**config.mk**
```make
export PLATFORM = asap7
export DESIGN_NAME = bus_request_dma_flat
export DESIGN_NICKNAME = d
export VERILOG_FILES = /design/src/rtl/bus_request_dma_if.sv /design/src/rtl/bus_request_dma.sv /design/src/flat_wrapper.sv
export SDC_FILE = /design/constraint.sdc
export NUM_CORES = 1
export LEC_CHECK = 0
export ABC_AREA = 1
export ABC_CLOCK_PERIOD_IN_PS = 366
export BUFFER_PORTS_ARGS = -buffer_cell BUFx2_ASAP7_75t_R
export CAP_MARGIN = 5
export CELL_PAD_IN_SITES_DETAIL_PLACEMENT = 0
export CELL_PAD_IN_SITES_GLOBAL_PLACEMENT = 1
export CORE_MARGIN = 1
export CORE_UTILIZATION = 46
export CORNER = TC
export DETAILED_ROUTE_END_ITERATION = 10
export GPL_TIMING_DRIVEN = 0
export PLACE_DENSITY_LB_ADDON = 0.1
export SLEW_MARGIN = 10
export SYNTH_ARGS = -nofsm -noshare
export SYNTH_HDL_FRONTEND = slang
export SYNTH_SLANG_ARGS = --single-unit
export TNS_END_PERCENT = 5
```
**constraint.sdc**
```tcl
# times in ps, capacitances in fF
create_clock -name ClockIn -period 366 [get_ports ClockIn]
set_clock_uncertainty 10 [all_clocks]
set_input_delay 0 -clock ClockIn [delete_from_list [all_inputs] [get_ports ClockIn]]
set_output_delay 0 -clock ClockIn [all_outputs]
set_load 5 [all_outputs]
```
**src/rtl/bus_request_dma_if.sv**
```systemverilog
// bus_request_dma_if: command, bus-arbitration and memory-bus signals of the copy engine.
// Command: Start, SrcAddr, DstAddr, Count in; Busy, Done out.
// Arbitration: BusRequest out, BusGrant in. Memory: ADDR, DataOut, MemRead, MemWrite out; MEMDATA in.
interface bus_request_dma_if;
  logic        Start;
  logic [15:0] SrcAddr;
  logic [15:0] DstAddr;
  logic [7:0]  Count;
  logic        Busy;
  logic        Done;
  logic        BusRequest;
  logic        BusGrant;
  logic [15:0] ADDR;
  logic [7:0]  MEMDATA;
  logic [7:0]  DataOut;
  logic        MemRead;
  logic        MemWrite;
  modport master (
    output Start, SrcAddr, DstAddr, Count, BusGrant, MEMDATA,
    input  Busy, Done, BusRequest, ADDR, DataOut, MemRead, MemWrite
  );
  modport slave (
    input  Start, SrcAddr, DstAddr, Count, BusGrant, MEMDATA,
    output Busy, Done, BusRequest, ADDR, DataOut, MemRead, MemWrite
  );
endinterface

```
**src/rtl/bus_request_dma.sv**
```systemverilog
// bus_request_dma: burst-limited memory-to-memory byte copier that borrows the bus from the CPU pipeline.
// Ports: ClockIn (rising-edge clock), Reset_n (async active-low), bus (slave side of bus_request_dma_if).
module bus_request_dma #(
  parameter int MAX_BURST = 16
) (
  input logic             ClockIn,
  input logic             Reset_n,
  bus_request_dma_if.slave bus
);
  localparam logic [2:0] IDLE  = 3'd0;
  localparam logic [2:0] REQ   = 3'd1;
  localparam logic [2:0] READ  = 3'd2;
  localparam logic [2:0] WRITE = 3'd3;
  localparam logic [2:0] GAP   = 3'd4;
  logic [2:0]  state;
  logic [15:0] src;
  logic [15:0] dst;
  logic [8:0]  remaining;
  logic [8:0]  burst;
  logic [7:0]  data;
  logic        pend;
  logic        done_q;
  // pend marks a byte already read whose write was cut off by a lost grant;
  // it is written straight after re-grant without a fresh read.
  always_ff @(posedge ClockIn or negedge Reset_n) begin
    if (!Reset_n) begin
      state     <= IDLE;
      src       <= '0;
      dst       <= '0;
      remaining <= '0;
      burst     <= '0;
      data      <= '0;
      pend      <= 1'b0;
      done_q    <= 1'b0;
    end else begin
      done_q <= 1'b0;
      case (state)
        IDLE: if (bus.Start && !done_q) begin
          src       <= bus.SrcAddr;
          dst       <= bus.DstAddr;
          remaining <= (bus.Count == 8'd0) ? 9'd256 : {1'b0, bus.Count};
          pend      <= 1'b0;
          state     <= REQ;
        end
        REQ: if (bus.BusGrant) begin
          burst <= 9'(MAX_BURST);
          state <= pend ? WRITE : READ;
        end
        READ: if (bus.BusGrant) begin
          data  <= bus.MEMDATA;
          state <= WRITE;
        end else begin
          state <= REQ;
        end
        WRITE: if (!bus.BusGrant) begin
          pend  <= 1'b1;
          state <= REQ;
        end else begin
          src       <= src + 16'd1;
          dst       <= dst + 16'd1;
          remaining <= remaining - 9'd1;
          burst     <= burst - 9'd1;
          pend      <= 1'b0;
          done_q    <= (remaining == 9'd1);
          state     <= (remaining == 9'd1) ? IDLE : (burst == 9'd1) ? GAP : READ;
        end
        GAP: state <= REQ;
        default: state <= IDLE;
      endcase
    end
  end
  // Outputs decode the state register; the write strobe is additionally
  // gated by the live grant so a write never lands on a reclaimed bus.
  always_comb begin
    bus.Busy       = (state != IDLE);
    bus.Done       = done_q;
    bus.BusRequest = (state == REQ) || (state == READ) || (state == WRITE);
    bus.MemRead    = (state == READ);
    bus.MemWrite   = (state == WRITE) && bus.BusGrant;
    bus.ADDR       = (state == READ) ? src : (state == WRITE) ? dst : 16'h0000;
    bus.DataOut    = (state == WRITE) ? data : 8'h00;
  end
endmodule

```
**src/flat_wrapper.sv**
```systemverilog
// flat-port wrapper written by rule: the top's interface ports become plain ports
module bus_request_dma_flat 
#(
  parameter int MAX_BURST = 16
)
  (ClockIn, Reset_n, bus_Start, bus_SrcAddr, bus_DstAddr, bus_Count, bus_BusGrant, bus_MEMDATA, bus_Busy, bus_Done, bus_BusRequest, bus_ADDR, bus_DataOut, bus_MemRead, bus_MemWrite);
  bus_request_dma_if bus_i ();
  input logic ClockIn;
  input logic Reset_n;
  input wire logic [$bits(bus_i.Start)-1:0] bus_Start;
  input wire logic [$bits(bus_i.SrcAddr)-1:0] bus_SrcAddr;
  input wire logic [$bits(bus_i.DstAddr)-1:0] bus_DstAddr;
  input wire logic [$bits(bus_i.Count)-1:0] bus_Count;
  input wire logic [$bits(bus_i.BusGrant)-1:0] bus_BusGrant;
  input wire logic [$bits(bus_i.MEMDATA)-1:0] bus_MEMDATA;
  output wire logic [$bits(bus_i.Busy)-1:0] bus_Busy;
  output wire logic [$bits(bus_i.Done)-1:0] bus_Done;
  output wire logic [$bits(bus_i.BusRequest)-1:0] bus_BusRequest;
  output wire logic [$bits(bus_i.ADDR)-1:0] bus_ADDR;
  output wire logic [$bits(bus_i.DataOut)-1:0] bus_DataOut;
  output wire logic [$bits(bus_i.MemRead)-1:0] bus_MemRead;
  output wire logic [$bits(bus_i.MemWrite)-1:0] bus_MemWrite;
  assign bus_i.Start = bus_Start;
  assign bus_i.SrcAddr = bus_SrcAddr;
  assign bus_i.DstAddr = bus_DstAddr;
  assign bus_i.Count = bus_Count;
  assign bus_i.BusGrant = bus_BusGrant;
  assign bus_i.MEMDATA = bus_MEMDATA;
  assign bus_Busy = bus_i.Busy;
  assign bus_Done = bus_i.Done;
  assign bus_BusRequest = bus_i.BusRequest;
  assign bus_ADDR = bus_i.ADDR;
  assign bus_DataOut = bus_i.DataOut;
  assign bus_MemRead = bus_i.MemRead;
  assign bus_MemWrite = bus_i.MemWrite;
  bus_request_dma #(.MAX_BURST(MAX_BURST)) u_core (.ClockIn(ClockIn), .Reset_n(Reset_n), .bus(bus_i));
endmodule
```
* Word-level counts from Yosys, hierarchy flattened
Cells that the tools add are included.
** Storage, ports and cells
- Word-level logic and storage cells :: 65
- Register bits :: 63
- Latch bits :: 0
- Bits in writable memories :: 0
- Input bits :: 52
- Memories kept :: 0
- Output and inout bits :: 29
- Memory bits (read-only) :: 0
** Operators by class
- Muxes and demuxes :: 29
- Divide/modulo/power cells :: 0
- Shifts and indexed selects :: 0
- Bitwise gates (word level) :: 0
- Reductions and logical operators :: 15
- $lt $le $gt $ge :: 0
- $add $sub $neg :: 4
- $mul :: 0
- Equality and inequality tests :: 9
** Operator list (count)
- 2-to-1 mux 16 bit :: 6
- case mux 16 bit (2 select lines) :: 2
- 2-to-1 mux 9 bit :: 5
- case mux 9 bit (2 select lines) :: 2
- adder 16 x 1 -> 16 bit, second input constant :: 2
- == test 9 x 1 -> 1 bit, second input constant :: 2
- subtractor 9 x 1 -> 9 bit, second input constant :: 2
- 2-to-1 mux 3 bit :: 5
- case mux 3 bit (5 select lines) :: 1
- zero test 8 bit :: 1
- 2-to-1 mux 8 bit :: 1
- == test 3 x 2 -> 1 bit, second input constant :: 2
- AND reduction 2 bit :: 3
- AND reduction 3 bit :: 2
- 2-to-1 mux 1 bit :: 5
- inequality test 2 bit, second input constant :: 2
- nonzero test 2 bit :: 2
- == test 3 x 1 -> 1 bit, second input constant :: 1
- == test 3 bit, second input constant :: 1
- zero test 3 bit :: 1
- nonzero test 3 bit :: 1
- logical AND 1 bit :: 2
- logical OR 1 bit :: 2
- 2-to-1 mux 2 bit :: 1
- other kinds (3) :: 3

* Longest topological paths before layout
Gate-level depths: netlist of run 1.
- Word-level depth :: 5
- Depth in mapped cells :: 9
- Depth with buffers taken out :: 8

* Worst setup path before layout of run 1
Ideal clock, no wire load.
- Path kind :: flip-flop to flip-flop
- Start point :: register u_core.state[0]
- End point :: register u_core.dst[5]
- Period minus slack after synthesis :: 311.8 ps
- Path buffers :: 1
- Cell stages (with the launch flop) :: 10
- Library setup time :: 28.3 ps
- Setup slack :: 54.2 ps
- Required time :: 327.7 ps
- Data arrival time :: 273.5 ps
- Cells stage by stage :: DFFASRHQNx1 -> INVx2 -> NAND2x2 -> NOR2x2 -> NAND2x2 -> INVx3 -> NOR2x2 -> BUFx3 -> OAI21x1 -> OAI21x1
** Between the ends
- Word-level cells in the longest chain between the ends :: 3
- Elaborated cells on any way between the ends :: 7
- Those cells by class :: eq/ne: 3; mux: 1; reduce/logical: 3
** RTL lines
- start, declared :: RTL line bus_request_dma.sv:15 : logic [2:0] state;
- start signal, assigned :: RTL line bus_request_dma.sv:47 : state <= pend ? WRITE : READ;
- start signal, assigned :: RTL line bus_request_dma.sv:65 : state <= (remaining == 9'd1) ? IDLE : (burst == 9'd1) ? GAP : READ;
- == test 3 x 2 -> 1 bit or zero test 3 bit (tied branches) :: RTL line bus_request_dma.sv:37 : case (state)
- inequality test 2 bit (no source line) (tied with other cells)
- AND reduction 3 bit (no source line)
- end signal, assigned :: RTL line bus_request_dma.sv:40 : dst <= bus.DstAddr;
- end signal, assigned :: RTL line bus_request_dma.sv:60 : dst <= dst + 16'd1;
- end, declared :: RTL line bus_request_dma.sv:17 : logic [15:0] dst;
Several ways; a longest one is shown, not always the timed one.
A chain may end at the register's enable or synchronous reset.

* Worst setup path in the final report of run 1
- Start point :: register u_core.state[0]
- End point :: register u_core.src[7]
** Between the ends
- Word-level cells in the longest chain between the ends :: 3
- Elaborated cells on any way between the ends :: 7
- Those cells by class :: eq/ne: 3; mux: 1; reduce/logical: 3
** RTL lines
- == test 3 x 2 -> 1 bit or zero test 3 bit (tied branches) :: RTL line bus_request_dma.sv:37
- inequality test 2 bit (no source line) (tied with other cells)
- AND reduction 3 bit (no source line)
- end signal, assigned :: RTL line bus_request_dma.sv:39 : src <= bus.SrcAddr;
- end signal, assigned :: RTL line bus_request_dma.sv:59 : src <= src + 16'd1;
- end, declared :: RTL line bus_request_dma.sv:16 : logic [15:0] src;
Several ways; a longest one is shown, not always the timed one.

==> key figures, run 1 <==
Run status
  • Status: completed

Critical path
  • CP max-delay cell: DFFASRHQNx1
  • Reg2Reg Depth: 11
  • Critical path's largest stage delay: 69 ps
  • Worst Path Arrival: 394 ps
  • CP Launch Type: flop
  • CP max FO: 10
  • CP Capture Type: flop
  • R2r endpoint: u_core.src[7]$_DFFE_PN0P_
  • Critical path class: reg2reg
  • Delay-heaviest family, CP: simple AND/OR/NAND/NOR gates
  • Critical path required time: 402 ps
  • CP Buf/Inv Count: 5
  • R2r startpoint: u_core.state[0]$_DFFE_PN0P_
  • R2R Setup Slk: 8 ps
  • Worst-path cell chain: BUFx3 -> INVx2 -> NAND2x2 -> NOR2x2 -> NAND2x2 -> INVx3 -> NOR2x2 -> BUFx6f -> OAI21x1 -> BUFx2 -> OAI21x1

Yosys
  • Yosys Warn Count: 1
  • Mapped Area: 69.4 sq um
  • Post-synthesis area per instance: 0.125 sq um
  • Largest area contributor in the netlist: DFFASRHQNx1
  • Synthesized instance count: 556
  • Area share of the largest cell type after synthesis: 34.4%
  • Distinct cell type count after synthesis: 29
  • Seq/Total Area, Yosys: 34.4%
  • Seq cells post-synth: 63
  • Asr flop ratio synth: 100%
  • Most area-consuming cells after synthesis: DFFASRHQNx1, NOR2x1, NAND2x1
  • Synth Flop Type: DFFASRHQNx1

Drt
  • Via density: 6.53
  • M3 WL: 881 um
  • Routed WL per cell: 1.85 um
  • Post-route ant nets: 0
  • DR vias: 6,332
  • Drt drc: 0
  • DRT iter0 DRCs: 133
  • Wire length on M2: 693 um
  • M4 wire length: 158 um
  • Drt pass-1 iters: 4
  • Final WL: 1790 um

GRT
  • Gr ovfl total: 0
  • First-pass GRT wire length: 2910 um
  • Vias in the first global route: 6,022
  • Largest net degree at the start of global routing: 23
  • Total GRT Usage: 11.0%

Power
  • PD cells: 18,200 mW/mm^2
  • Peak supply drop: 0.00424 V
  • Leakage dissipation: 68.5 nW
  • Total power: 1.73 mW

Floorplan
  • Die H: 14.3 um
  • Site row count: 45
  • Initial Util: 46.8%
  • Die outline area: 204 sq um
  • Ports: 81
  • Core Region: 148 sq um
  • Die X: 14.3 um

Clock tree
  • CTS tree: done
  • Total CTS buffers: 9
  • CTS sink cnt: 63
  • Clk buf depth: 2
  • H-tree levels: 3
  • Root Driver: BUFx4
  • Worst-Skew Late Latency: 64 ps
  • Clk pin slew, worst setup/hold paths: 22 ps

Place
  • Placed cell area: 81.2 sq um
  • Port bufs: 80
  • Final HPWL DP: 1280 um
  • Gpl congestion: 0.542

Cells and area
  • Final core occ: 64.4%
  • Final Instance Area: 95.5 sq um
  • Final Net Count: 927
  • # diodes: 0
  • Most frequent cells in the layout: BUFx2, NOR2x1, NAND2x1
  • Reg area: 23.9 sq um
  • Fillers: 855
  • Multi-input gate area: 40.6 sq um
  • Synth-to-Final Area Change: 37.6%
  • Share of cells above drive strength 1: 39.5%
  • Commonest non-fill, non-tap cell in the layout: BUFx2

Timing
  • Slew HR: 67.9%
  • Fin crit period: 358 ps
  • RSZ-0062 raised after global routing: true
  • Final Hold Vio Count: 0
  • Setup violators final: 0
  • Least-Margin Pin Slew: 103 ps
  • Fmax: 2.80 GHz
  • Tcrit/Tclk final: 97.8%
  • Total negative slack: 0 ps
  • Slew Viols, Final: 0

Hold path
  • Hold endpoint: u_core.state[1]$_DFFE_PN0P_
  • Worst hold path depth: 5
  • Hold Crit Class: in2reg
  • HP Start: bus_BusGrant

Flow run
  • # Max-Cap Violations: 0
-- Yosys cell counts (5+ instances only) --
library cell	instances
AND2x2	25
AND3x1	16
AO21x1	44
AOI21x1	53
BUFx2	14
BUFx3	5
DFFASRHQNx1	63
INVx1	66
NAND2x1	71
NAND2x2	5
NAND3x1	11
NOR2x1	86
NOR3x1	6
OA21x2	20
OAI21x1	35
OR4x1	5
-- worst min-delay path: cells and delay by family --
kind / cells / cell delay, ps
AO/OA/AOI/OAI: 2 / 32
buffers and inverters: 2 / 37
AND/OR/NAND/NOR: 1 / 22
-- worst max path at each step --
| stage | from | end | depth (start not counted) |
|---|---|---|---|
| 3_5_place_dp | u_core.state[2]$_DFFE_PN0P_ | bus_ADDR[12] | 8 |
| 6_report | u_core.state[0]$_DFFE_PN0P_ | u_core.src[7]$_DFFE_PN0P_ | 11 |
| 2_1_floorplan | u_core.state[0]$_DFFE_PN0P_ | u_core.dst[5]$_DFFE_PN0P_ | 9 |
| 4_1_cts | u_core.state[2]$_DFFE_PN0P_ | bus_ADDR[1] | 7 |
| 5_1_grt | u_core.state[0]$_DFFE_PN0P_ | u_core.src[7]$_DFFE_PN0P_ | 11 |
| 3_3_place_gp | u_core.state[2]$_DFFE_PN0P_ | bus_ADDR[13] | 8 |
-- through the flow --
| stage | hold WS (ps) | std cells | worst slack, ps |
|---|---|---|---|
| 2_1_floorplan | -31.2 | 618 | 54.2 |
| 3_3_place_gp | 16.6 | 788 | 21.7 |
| 3_5_place_dp | 10.2 | 790 | 17.5 |
| 4_1_cts | 0.314 | 969 | 2.83 |
| 5_1_grt | 0.458 | 970 | -1.45 |
| 6_report | 1.68 | 970 | 8.23 |
-- what timing repair did --
action,in CTS,in global routing
gates resized for setup,6,8
setup buffers,2,0
gates cloned,0,0
hold endpoints to repair,99,1
pin swaps,0,1
endpoints found under the setup margin,16,24
hold buffers,161,1
-- layout make-up --
class,count,share of cell area (%)
multi-input cells,401,42.5
flip-flops and latches,63,25.0
repair buffers,246,19.3
inverters,69,3.24
tie cells,63,2.89
well taps,90,2.75
plain buffers,22,2.26
clock buffers,15,1.94
clock inverters,1,0.0763
-- report_power, final --
group          leakage [nW]  internal, mW  switching [mW]
Clock                  2.45        0.0936          0.0765
Sequential             11.0         0.341           0.101
Combinational          55.0         0.452           0.670
Total                  68.5         0.886           0.848
-- layer usage --
layer  vias to the layer above  global-route usage (%)  part of all wire, %
M7                           -                       0                    0
M6                           0                       0                    0
M5                           0                    3.41                  3.3
M4                          64                    2.26                  8.8
M3                         395                    22.1                   49
M2                        3494                    25.8                   39
M1                        2379                       -                    -
-- cells by family after synthesis --
group / Yosys count / share of synthesized area, %
xor gates and xnor gates: 6 / 1.39
and+or+nand+nor: 236 / 32.4
buffers and inverters: 91 / 7.16
other: 1 / 0.0630
AOI/OAI and AO/OA: 159 / 24.6
DFF: 63 / 34.4
-- sequential cells by signal, indices dropped and copies added, names as in the netlist --
register	count
u_core.src	16
u_core.state	3
u_core.remaining	9
u_core.burst	9
u_core.dst	16
u_core.data	8
u_core.bus.Done	1
u_core.pend	1
(Power assumes the default switching activity.)
==> run 2: changes to the inputs <==
--- a/config.mk
+++ b/config.mk
@@ -6,7 +6,7 @@
 export NUM_CORES = 1
 export LEC_CHECK = 0
 export ABC_AREA = 1
-export ABC_CLOCK_PERIOD_IN_PS = 366
+export ABC_CLOCK_PERIOD_IN_PS = 400
 export BUFFER_PORTS_ARGS = -buffer_cell BUFx2_ASAP7_75t_R
 export CAP_MARGIN = 5
 export CELL_PAD_IN_SITES_DETAIL_PLACEMENT = 0
==> constraint.sdc (replaced) <==
# times in ps, capacitances in fF
create_clock -name ClockIn -period 400 [get_ports ClockIn]
set_clock_uncertainty 10 [all_clocks]
set_input_delay 0 -clock ClockIn [delete_from_list [all_inputs] [get_ports ClockIn]]
set_output_delay 0 -clock ClockIn [all_outputs]
set_load 5 [all_outputs]
==> run 2 against run 1 <==
Worst hold slack worse by 0.30 ps; critical path depth is 3 lower; global-route usage hardly changed; first-iteration DRC count stayed put; core utilization is 0.25 points lower; sequential share of layout area is 0.096 points higher; total power is 8.6% lower; sequential power is 8.6% lower; register-to-register slack better by 19 ps.
==> key figures, run 2 (synthesis gave the netlist of run 1 again) <==
Critical path
  • Worst-path cell chain: INVx1 -> NOR2x2 -> NAND2x2 -> BUFx2 -> BUFx3 -> NOR2x1 -> AO21x1 -> BUFx2 (was BUFx3 -> INVx2 -> NAND2x2 -> NOR2x2 -> NAND2x2 -> INVx3 -> NOR2x2 -> BUFx6f -> OAI21x1 -> BUFx2 -> OAI21x1)
  • Worst Path Arrival: 374 ps (was 394 ps)
  • CP Launch Type: flop (unchanged)
  • R2r endpoint: u_core.src[6]$_DFFE_PN0P_ (was u_core.src[7]$_DFFE_PN0P_)
  • R2R Setup Slk: 27 ps (was 8 ps)
  • Most used cell, CP: BUFx2
  • Critical path's largest stage delay: 64 ps (was 69 ps)
  • CP startpoint: u_core.state[2]$_DFFE_PN0P_ (was u_core.state[0]$_DFFE_PN0P_)
  • Reg2Reg Depth: 12 (was 11)
  • CP Capture Type: output pin (was flop)
  • R2r startpoint: u_core.state[0]$_DFFE_PN0P_ (unchanged)
  • Critical path required time: 390 ps (was 402 ps)
  • CP max FO: 10 (unchanged)
  • Critical path class: reg2out (was reg2reg)
  • Critical Path Sink: bus_ADDR[9] (was u_core.src[7]$_DFFE_PN0P_)
  • CP max-delay cell: DFFASRHQNx1 (unchanged)

Power
  • PD cells: 16,700 mW/mm^2 (was 18,200 mW/mm^2)
  • NetSw: 0.777 mW (was 0.848 mW)
  • Total power: 1.58 mW (was 1.73 mW)
  • Flop pwr share: 25.5% (about the same)
  • Peak supply drop: 0.00386 V (was 0.00424 V)
  • Leakage dissipation: 67.7 nW (was 68.5 nW)
  • P_int: 0.808 mW (was 0.886 mW)
  • Gate power share: 64.6% (was 64.7%)
  • Sw Share: 49.0% (was 48.9%)
  • Clock power frac: 9.8% (about the same)

Timing
  • Fin crit period: 384 ps
  • Setup violators final: 0 (unchanged)
  • Slew HR: 67.8% (was 67.9%)
  • Fmax: 2.61 GHz
  • Final Hold Vio Count: 0 (unchanged)
  • Tcrit/Tclk final: 95.9%
  • Fin worst setup slack: 16.3 ps (was 8.23 ps)
  • Least-Margin Pin Slew: 103 ps (about the same)
  • Hold WS: 1.38 ps (was 1.68 ps)
  • Total negative slack: 0 ps (unchanged)
  • RSZ-0062 raised after global routing: false (was true)
  • Slew Viols, Final: 0 (unchanged)

Drt
  • Routed WL per cell: 1.85 um (about the same)
  • DR vias: 6,300 (was 6,332)
  • M4 wire length: 158 um (unchanged)
  • Wire length on M2: 692 um (was 693 um)
  • Drt drc: 0 (unchanged)
  • DRT iter0 DRCs: 133 (unchanged)
  • M3 WL: 886 um (was 881 um)
  • Via density: 6.49 (was 6.53)
  • Post-route ant nets: 0 (unchanged)
  • Final WL: 1800 um (was 1790 um)
  • Drt pass-1 iters: 3 (was 4)
  • DR top layer: M5 (unchanged)

Cells and area
  • Reg area: 23.9 sq um (unchanged)
  • Most frequent cells in the layout: BUFx2, NOR2x1, NAND2x1 (unchanged)
  • Multi-input gate area: 40.5 sq um (was 40.6 sq um)
  • Final Instance Area: 95.1 sq um (was 95.5 sq um)
  • Share of cells above drive strength 1: 39.4% (was 39.5%)
  • Synth-to-Final Area Change: 37.1% (was 37.6%)
  • Commonest non-fill, non-tap cell in the layout: BUFx2 (unchanged)
  • Top Registers: u_core.dst x16, u_core.src x16 (unchanged)
  • Fillers: 849 (was 855)
  • # diodes: 0 (unchanged)
  • Final Net Count: 927 (unchanged)

Flow run
  • # Max-Cap Violations: 0 (unchanged)

Clock tree
  • Total CTS buffers: 9 (unchanged)
  • Root Driver: BUFx4 (unchanged)
  • Clk pin slew, worst setup/hold paths: 22 ps (about the same)
  • CTS sink cnt: 63 (unchanged)
  • Worst-Skew Late Latency: 64 ps (about the same)
  • H-tree levels: 3 (unchanged)
  • Clk buf depth: 2 (unchanged)
  • CTS tree: done (unchanged)

Run status
  • Status: completed (unchanged)

Floorplan
  • Die outline area: 204 sq um (unchanged)
  • Die X: 14.3 um (unchanged)
  • Initial Util: 46.8% (unchanged)
  • Site row count: 45 (unchanged)
  • Ports: 81 (unchanged)
  • Die H: 14.3 um (unchanged)
  • Core Region: 148 sq um (unchanged)

Place
  • Gpl congestion: 0.542 (unchanged)
  • Port bufs: 80 (unchanged)
  • Worst slack at placement: 51.5 ps (was 17.5 ps)
  • Placed cell area: 81.2 sq um (unchanged)
  • Final HPWL DP: 1280 um (unchanged)

GRT
  • Vias in the first global route: 6,013 (was 6,022)
  • Total GRT Usage: 11.0% (about the same)
  • Largest net degree at the start of global routing: 23 (unchanged)
  • First-pass GRT wire length: 2910 um (about the same)
  • Gr ovfl total: 0 (unchanged)

Hold path
  • Hold Crit Class: in2reg (unchanged)
-- run 2: changes by cell type in the layout (fill, tap and decap cells not counted) --
| cell | previous run | this run |
|---|---|---|
| AND3x4 | 1 | 0 |
| BUFx2 | 252 | 257 |
| BUFx3 | 10 | 8 |
| BUFx6f | 6 | 3 |
| INVx1 | 65 | 66 |
| AND3x2 | 0 | 1 |
| INVx2 | 3 | 2 |
-- run 2: power by group through the flow --
stage / clock network [mW] / logic, mW / registers [mW]
2_1_floorplan: 0 / 0.781 / 0.401
3_3_place_gp: 0 / 0.924 / 0.410
3_5_place_dp: 0 / 0.933 / 0.412
4_1_cts: 0.157 / 1.02 / 0.404
5_1_grt: 0.164 / 1.07 / 0.411
6_report: 0.156 / 1.02 / 0.404
-- run 2: through the flow --
stage | std cells | util (%)
2_1_floorplan | 618 | -
4_1_cts | 969 | 64.1
5_1_grt | 970 | 64.2
3_3_place_gp | 788 | 54.3
6_report | 970 | 64.2
3_5_place_dp | 790 | 54.8
-- run 2: layer usage --
metal | vias up | track usage [%]
M7 | - | 0
M6 | 0 | 0
M5 | 0 | 3.37
M4 | 62 | 2.22
M3 | 365 | 22.1
M2 | 3494 | 25.9
M1 | 2379 | -
-- run 2: worst min path at each step --
stage               slack (ps)                           to  cells after the start            start
floorplan                  -31  u_core.burst[0]$_DFFE_PN0P_                      0          Reset_n
global placement            17    u_core.src[8]$_DFFE_PN0P_                      3   bus_SrcAddr[8]
detailed placement          10   u_core.dst[10]$_DFFE_PN0P_                      1          Reset_n
CTS                        0.3    u_core.dst[7]$_DFFE_PN0P_                      7   bus_DstAddr[7]
global route               0.5   u_core.src[15]$_DFFE_PN0P_                      6  bus_SrcAddr[15]
finish                       1  u_core.state[1]$_DFFE_PN0P_                      5     bus_BusGrant
-- run 2: critical path: cells and delay by family (launching register included) --
kind	cells	cell delay (ps)
buffers and inverters	4	134
AND/OR/NAND/NOR	3	76
flip-flops	1	64
AO/OA/AOI/OAI	1	26
-- run 2: layout make-up --
cell class	instances	share of cell area, %
Buffer	22	2.01
Clock buffer	15	1.95
Clock inverter	1	0.0766
Inverter	69	3.23
Multi-Input combinational cell	401	42.6
Sequential cell	63	25.1
Tap cell	90	2.76
Tie cell	63	2.90
Timing Repair Buffer	246	19.4
-- run 2: repair_timing --
action / CTS / global route
endpoints found under the setup margin: 5 / 0
resized for setup: 1 / 0
hold buffers: 161 / 1
hold endpoints to repair: 99 / 1
setup buffers: 2 / 0
==> run 3: changes to the inputs <==
--- a/config.mk
+++ b/config.mk
@@ -12,8 +12,9 @@
 export CELL_PAD_IN_SITES_DETAIL_PLACEMENT = 0
 export CELL_PAD_IN_SITES_GLOBAL_PLACEMENT = 1
 export CORE_MARGIN = 1
-export CORE_UTILIZATION = 46
+export CORE_UTILIZATION = 47
 export CORNER = TC
+export CTS_BUF_LIST = BUFx4_ASAP7_75t_R BUFx8_ASAP7_75t_R
 export DETAILED_ROUTE_END_ITERATION = 10
 export GPL_TIMING_DRIVEN = 0
 export PLACE_DENSITY_LB_ADDON = 0.1
==> run 3 against run 2 <==
First-iteration DRC count decreased by 31%; critical path depth unchanged; routed wire length down 2.2%; highest routed layer unchanged; core utilization is 1.9 points higher; critical path type unchanged; combinational power hardly changed; flip-flop and latch count unchanged; worst hold slack got worse by 0.067 ps.
==> key figures, run 3 (synthesis gave the netlist of run 1 again) <==
Run status
  • Status: completed (unchanged)

Critical path
  • CP Capture Type: output pin (unchanged)
  • CP Launch Type: flop (unchanged)
  • Critical path required time: 390 ps (about the same)
  • R2R Setup Slk: 28 ps (was 27 ps)
  • R2r startpoint: u_core.state[0]$_DFFE_PN0P_ (unchanged)
  • CP max FO: 10 (unchanged)
  • Critical path class: reg2out (unchanged)
  • Reg2Reg Depth: 12 (unchanged)
  • R2r endpoint: u_core.src[8]$_DFFE_PN0P_ (was u_core.src[6]$_DFFE_PN0P_)
  • Worst Path Arrival: 368 ps (was 374 ps)

Drt
  • Drt pass-1 iters: 4 (was 3)
  • Final WL: 1760 um (was 1800 um)
  • Routed WL per cell: 1.81 um (was 1.85 um)
  • Post-route ant nets: 0 (unchanged)
  • DRT iter0 DRCs: 92 (was 133)
  • Drt drc: 0 (unchanged)
  • M4 wire length: 182 um (was 158 um)
  • Via density: 6.32 (was 6.49)
  • DR vias: 6,136 (was 6,300)
  • Wire length on M2: 642 um (was 692 um)
  • M3 WL: 878 um (was 886 um)

Place
  • Final HPWL DP: 1260 um (was 1280 um)
  • Placed cell area: 81.2 sq um (about the same)
  • Gpl congestion: 0.562 (was 0.542)
  • Port bufs: 80 (unchanged)

Hold path
  • Hold Crit Class: in2reg (unchanged)
  • Hold endpoint: u_core.src[14]$_DFFE_PN0P_ (was u_core.state[1]$_DFFE_PN0P_)
  • HP Start: bus_SrcAddr[14] (was bus_BusGrant)
  • Worst hold path depth: 6 (was 5)

Timing
  • Least-Margin Pin Slew: 88.2 ps (was 103 ps)
  • RSZ-0062 raised after global routing: false (unchanged)
  • Tcrit/Tclk final: 94.5% (was 95.9%)
  • Setup violators final: 0 (unchanged)
  • Fmax: 2.65 GHz (was 2.61 GHz)
  • Final Hold Vio Count: 0 (unchanged)
  • Slew Viols, Final: 0 (unchanged)
  • Total negative slack: 0 ps (unchanged)
  • Fin crit period: 378 ps (was 384 ps)
  • Slew HR: 72.4% (was 67.8%)

GRT
  • Largest net degree at the start of global routing: 27 (was 23)
  • M2 Track Usage GR: 25.5% (was 25.9%)
  • First-pass GRT wire length: 2850 um (was 2910 um)
  • Grt M4 use: 2.66% (was 2.22%)
  • Total GRT Usage: 11.3% (was 11.0%)
  • M3 Use GR: 23.7% (was 22.1%)
  • Gr ovfl total: 0 (unchanged)
  • Vias in the first global route: 6,083 (was 6,013)
  • Grt peak-use layer: M2 (unchanged)

Cells and area
  • # diodes: 0 (unchanged)
  • Commonest non-fill, non-tap cell in the layout: BUFx2 (unchanged)
  • Final Instance Area: 94.9 sq um (was 95.1 sq um)
  • Top Registers: u_core.dst x16, u_core.src x16 (unchanged)
  • Fillers: 843 (was 849)
  • Final Net Count: 930 (was 927)
  • Share of cells above drive strength 1: 39.6% (was 39.4%)
  • Most frequent cells in the layout: BUFx2, NOR2x1, NAND2x1 (unchanged)
  • Synth-to-Final Area Change: 36.7% (was 37.1%)

Floorplan
  • Ports: 81 (unchanged)
  • Site row count: 44 (was 45)
  • Die H: 14.2 um (was 14.3 um)
  • Initial Util: 48.3% (was 46.8%)
  • Core Region: 144 sq um (was 148 sq um)
  • Die X: 14.2 um (was 14.3 um)
  • Die outline area: 200 sq um (was 204 sq um)

Clock tree
  • Root Driver: BUFx4 (unchanged)
  • Worst-Skew Late Latency: 64 ps (about the same)
  • Total CTS buffers: 9 (unchanged)
  • Clk pin slew, worst setup/hold paths: 24 ps (was 22 ps)
  • Clk buf depth: 2 (unchanged)
  • H-tree levels: 3 (unchanged)
  • CTS tree: done (unchanged)
  • CTS sink cnt: 63 (unchanged)

Power
  • Leakage dissipation: 67.2 nW (was 67.7 nW)
  • Peak supply drop: 0.00362 V (was 0.00386 V)
  • PD cells: 16,400 mW/mm^2 (was 16,700 mW/mm^2)
  • Total power: 1.56 mW (was 1.58 mW)

Flow run
  • # Max-Cap Violations: 0 (unchanged)
[run 3: layer usage]
layer / up-vias / share of wire (%)
M1: 2385 / -
M2: 3284 / 37
M3: 409 / 50
M4: 58 / 10
M5: 0 / 3.0
M6: 0 / 0
M7: - / 0
[run 3: layout make-up]
cell class	instances	area [sq um]	share of cell area (%)
buffer	22	1.91	2.01
clock inverter	7	0.583	0.615
timing repair buffer	249	18.7	19.7
inverter	69	3.08	3.24
sequential	63	23.9	25.2
tap	88	2.57	2.70
multi-input combinational	401	40.5	42.7
tie	63	2.76	2.90
clock buffer	9	0.919	0.968
[run 3: worst max-delay path by stage]
stage                                     end  slack, ps                         from  cells after the start
detailed placement  u_core.dst[5]$_DFFE_PN0P_         55  u_core.state[0]$_DFFE_PN0P_                      9
floorplan           u_core.dst[5]$_DFFE_PN0P_         88  u_core.state[0]$_DFFE_PN0P_                      9
global placement                 bus_ADDR[13]         56  u_core.state[2]$_DFFE_PN0P_                      8
finish                           bus_ADDR[11]         22  u_core.state[2]$_DFFE_PN0P_                      8
global route                      bus_ADDR[9]          3  u_core.state[2]$_DFFE_PN0P_                      8
CTS                              bus_ADDR[13]         14  u_core.state[2]$_DFFE_PN0P_                      8
[run 3: critical path, stage by stage (launching register included)]
cell	delay [ps]
DFFASRHQNx1	64
INVx1	20
NOR2x2	27
NAND2x2	24
BUFx2	42
BUFx3	44
NOR2x1	23
AO21x1	25
BUFx2	27
[run 3: repair_timing]
item	4_1_cts	5_1_grt
setup buffers	2	0
setup endpoints to repair	5	2
gates resized for setup	0	1
gates cloned	0	0
pin swaps	0	0
endpoints found under the hold margin	121	3
hold buffers	162	3
[run 3: report_power, final]
part	internal (mW)	total, mW	leakage, nW	switching, mW
sequential	0.312	0.405	11.0	0.0932
combinational	0.415	1.03	54.4	0.611
clock	0.0485	0.128	1.74	0.0790
total	0.775	1.56	67.2	0.784
[run 3: per-stage QoR]
step | hold WS [ps] | setup WS, ps | util, % | instances
after floorplan | -31.2 | 88.2 | - | 618
after global placement | 17.2 | 55.5 | 56.0 | 786
after detailed placement | 3.17 | 55.2 | 56.5 | 788
after CTS | -6.04 | 14.1 | 65.9 | 968
after global routing | 0.245 | 2.98 | 66.0 | 971
final | 1.31 | 22.0 | 66.0 | 971
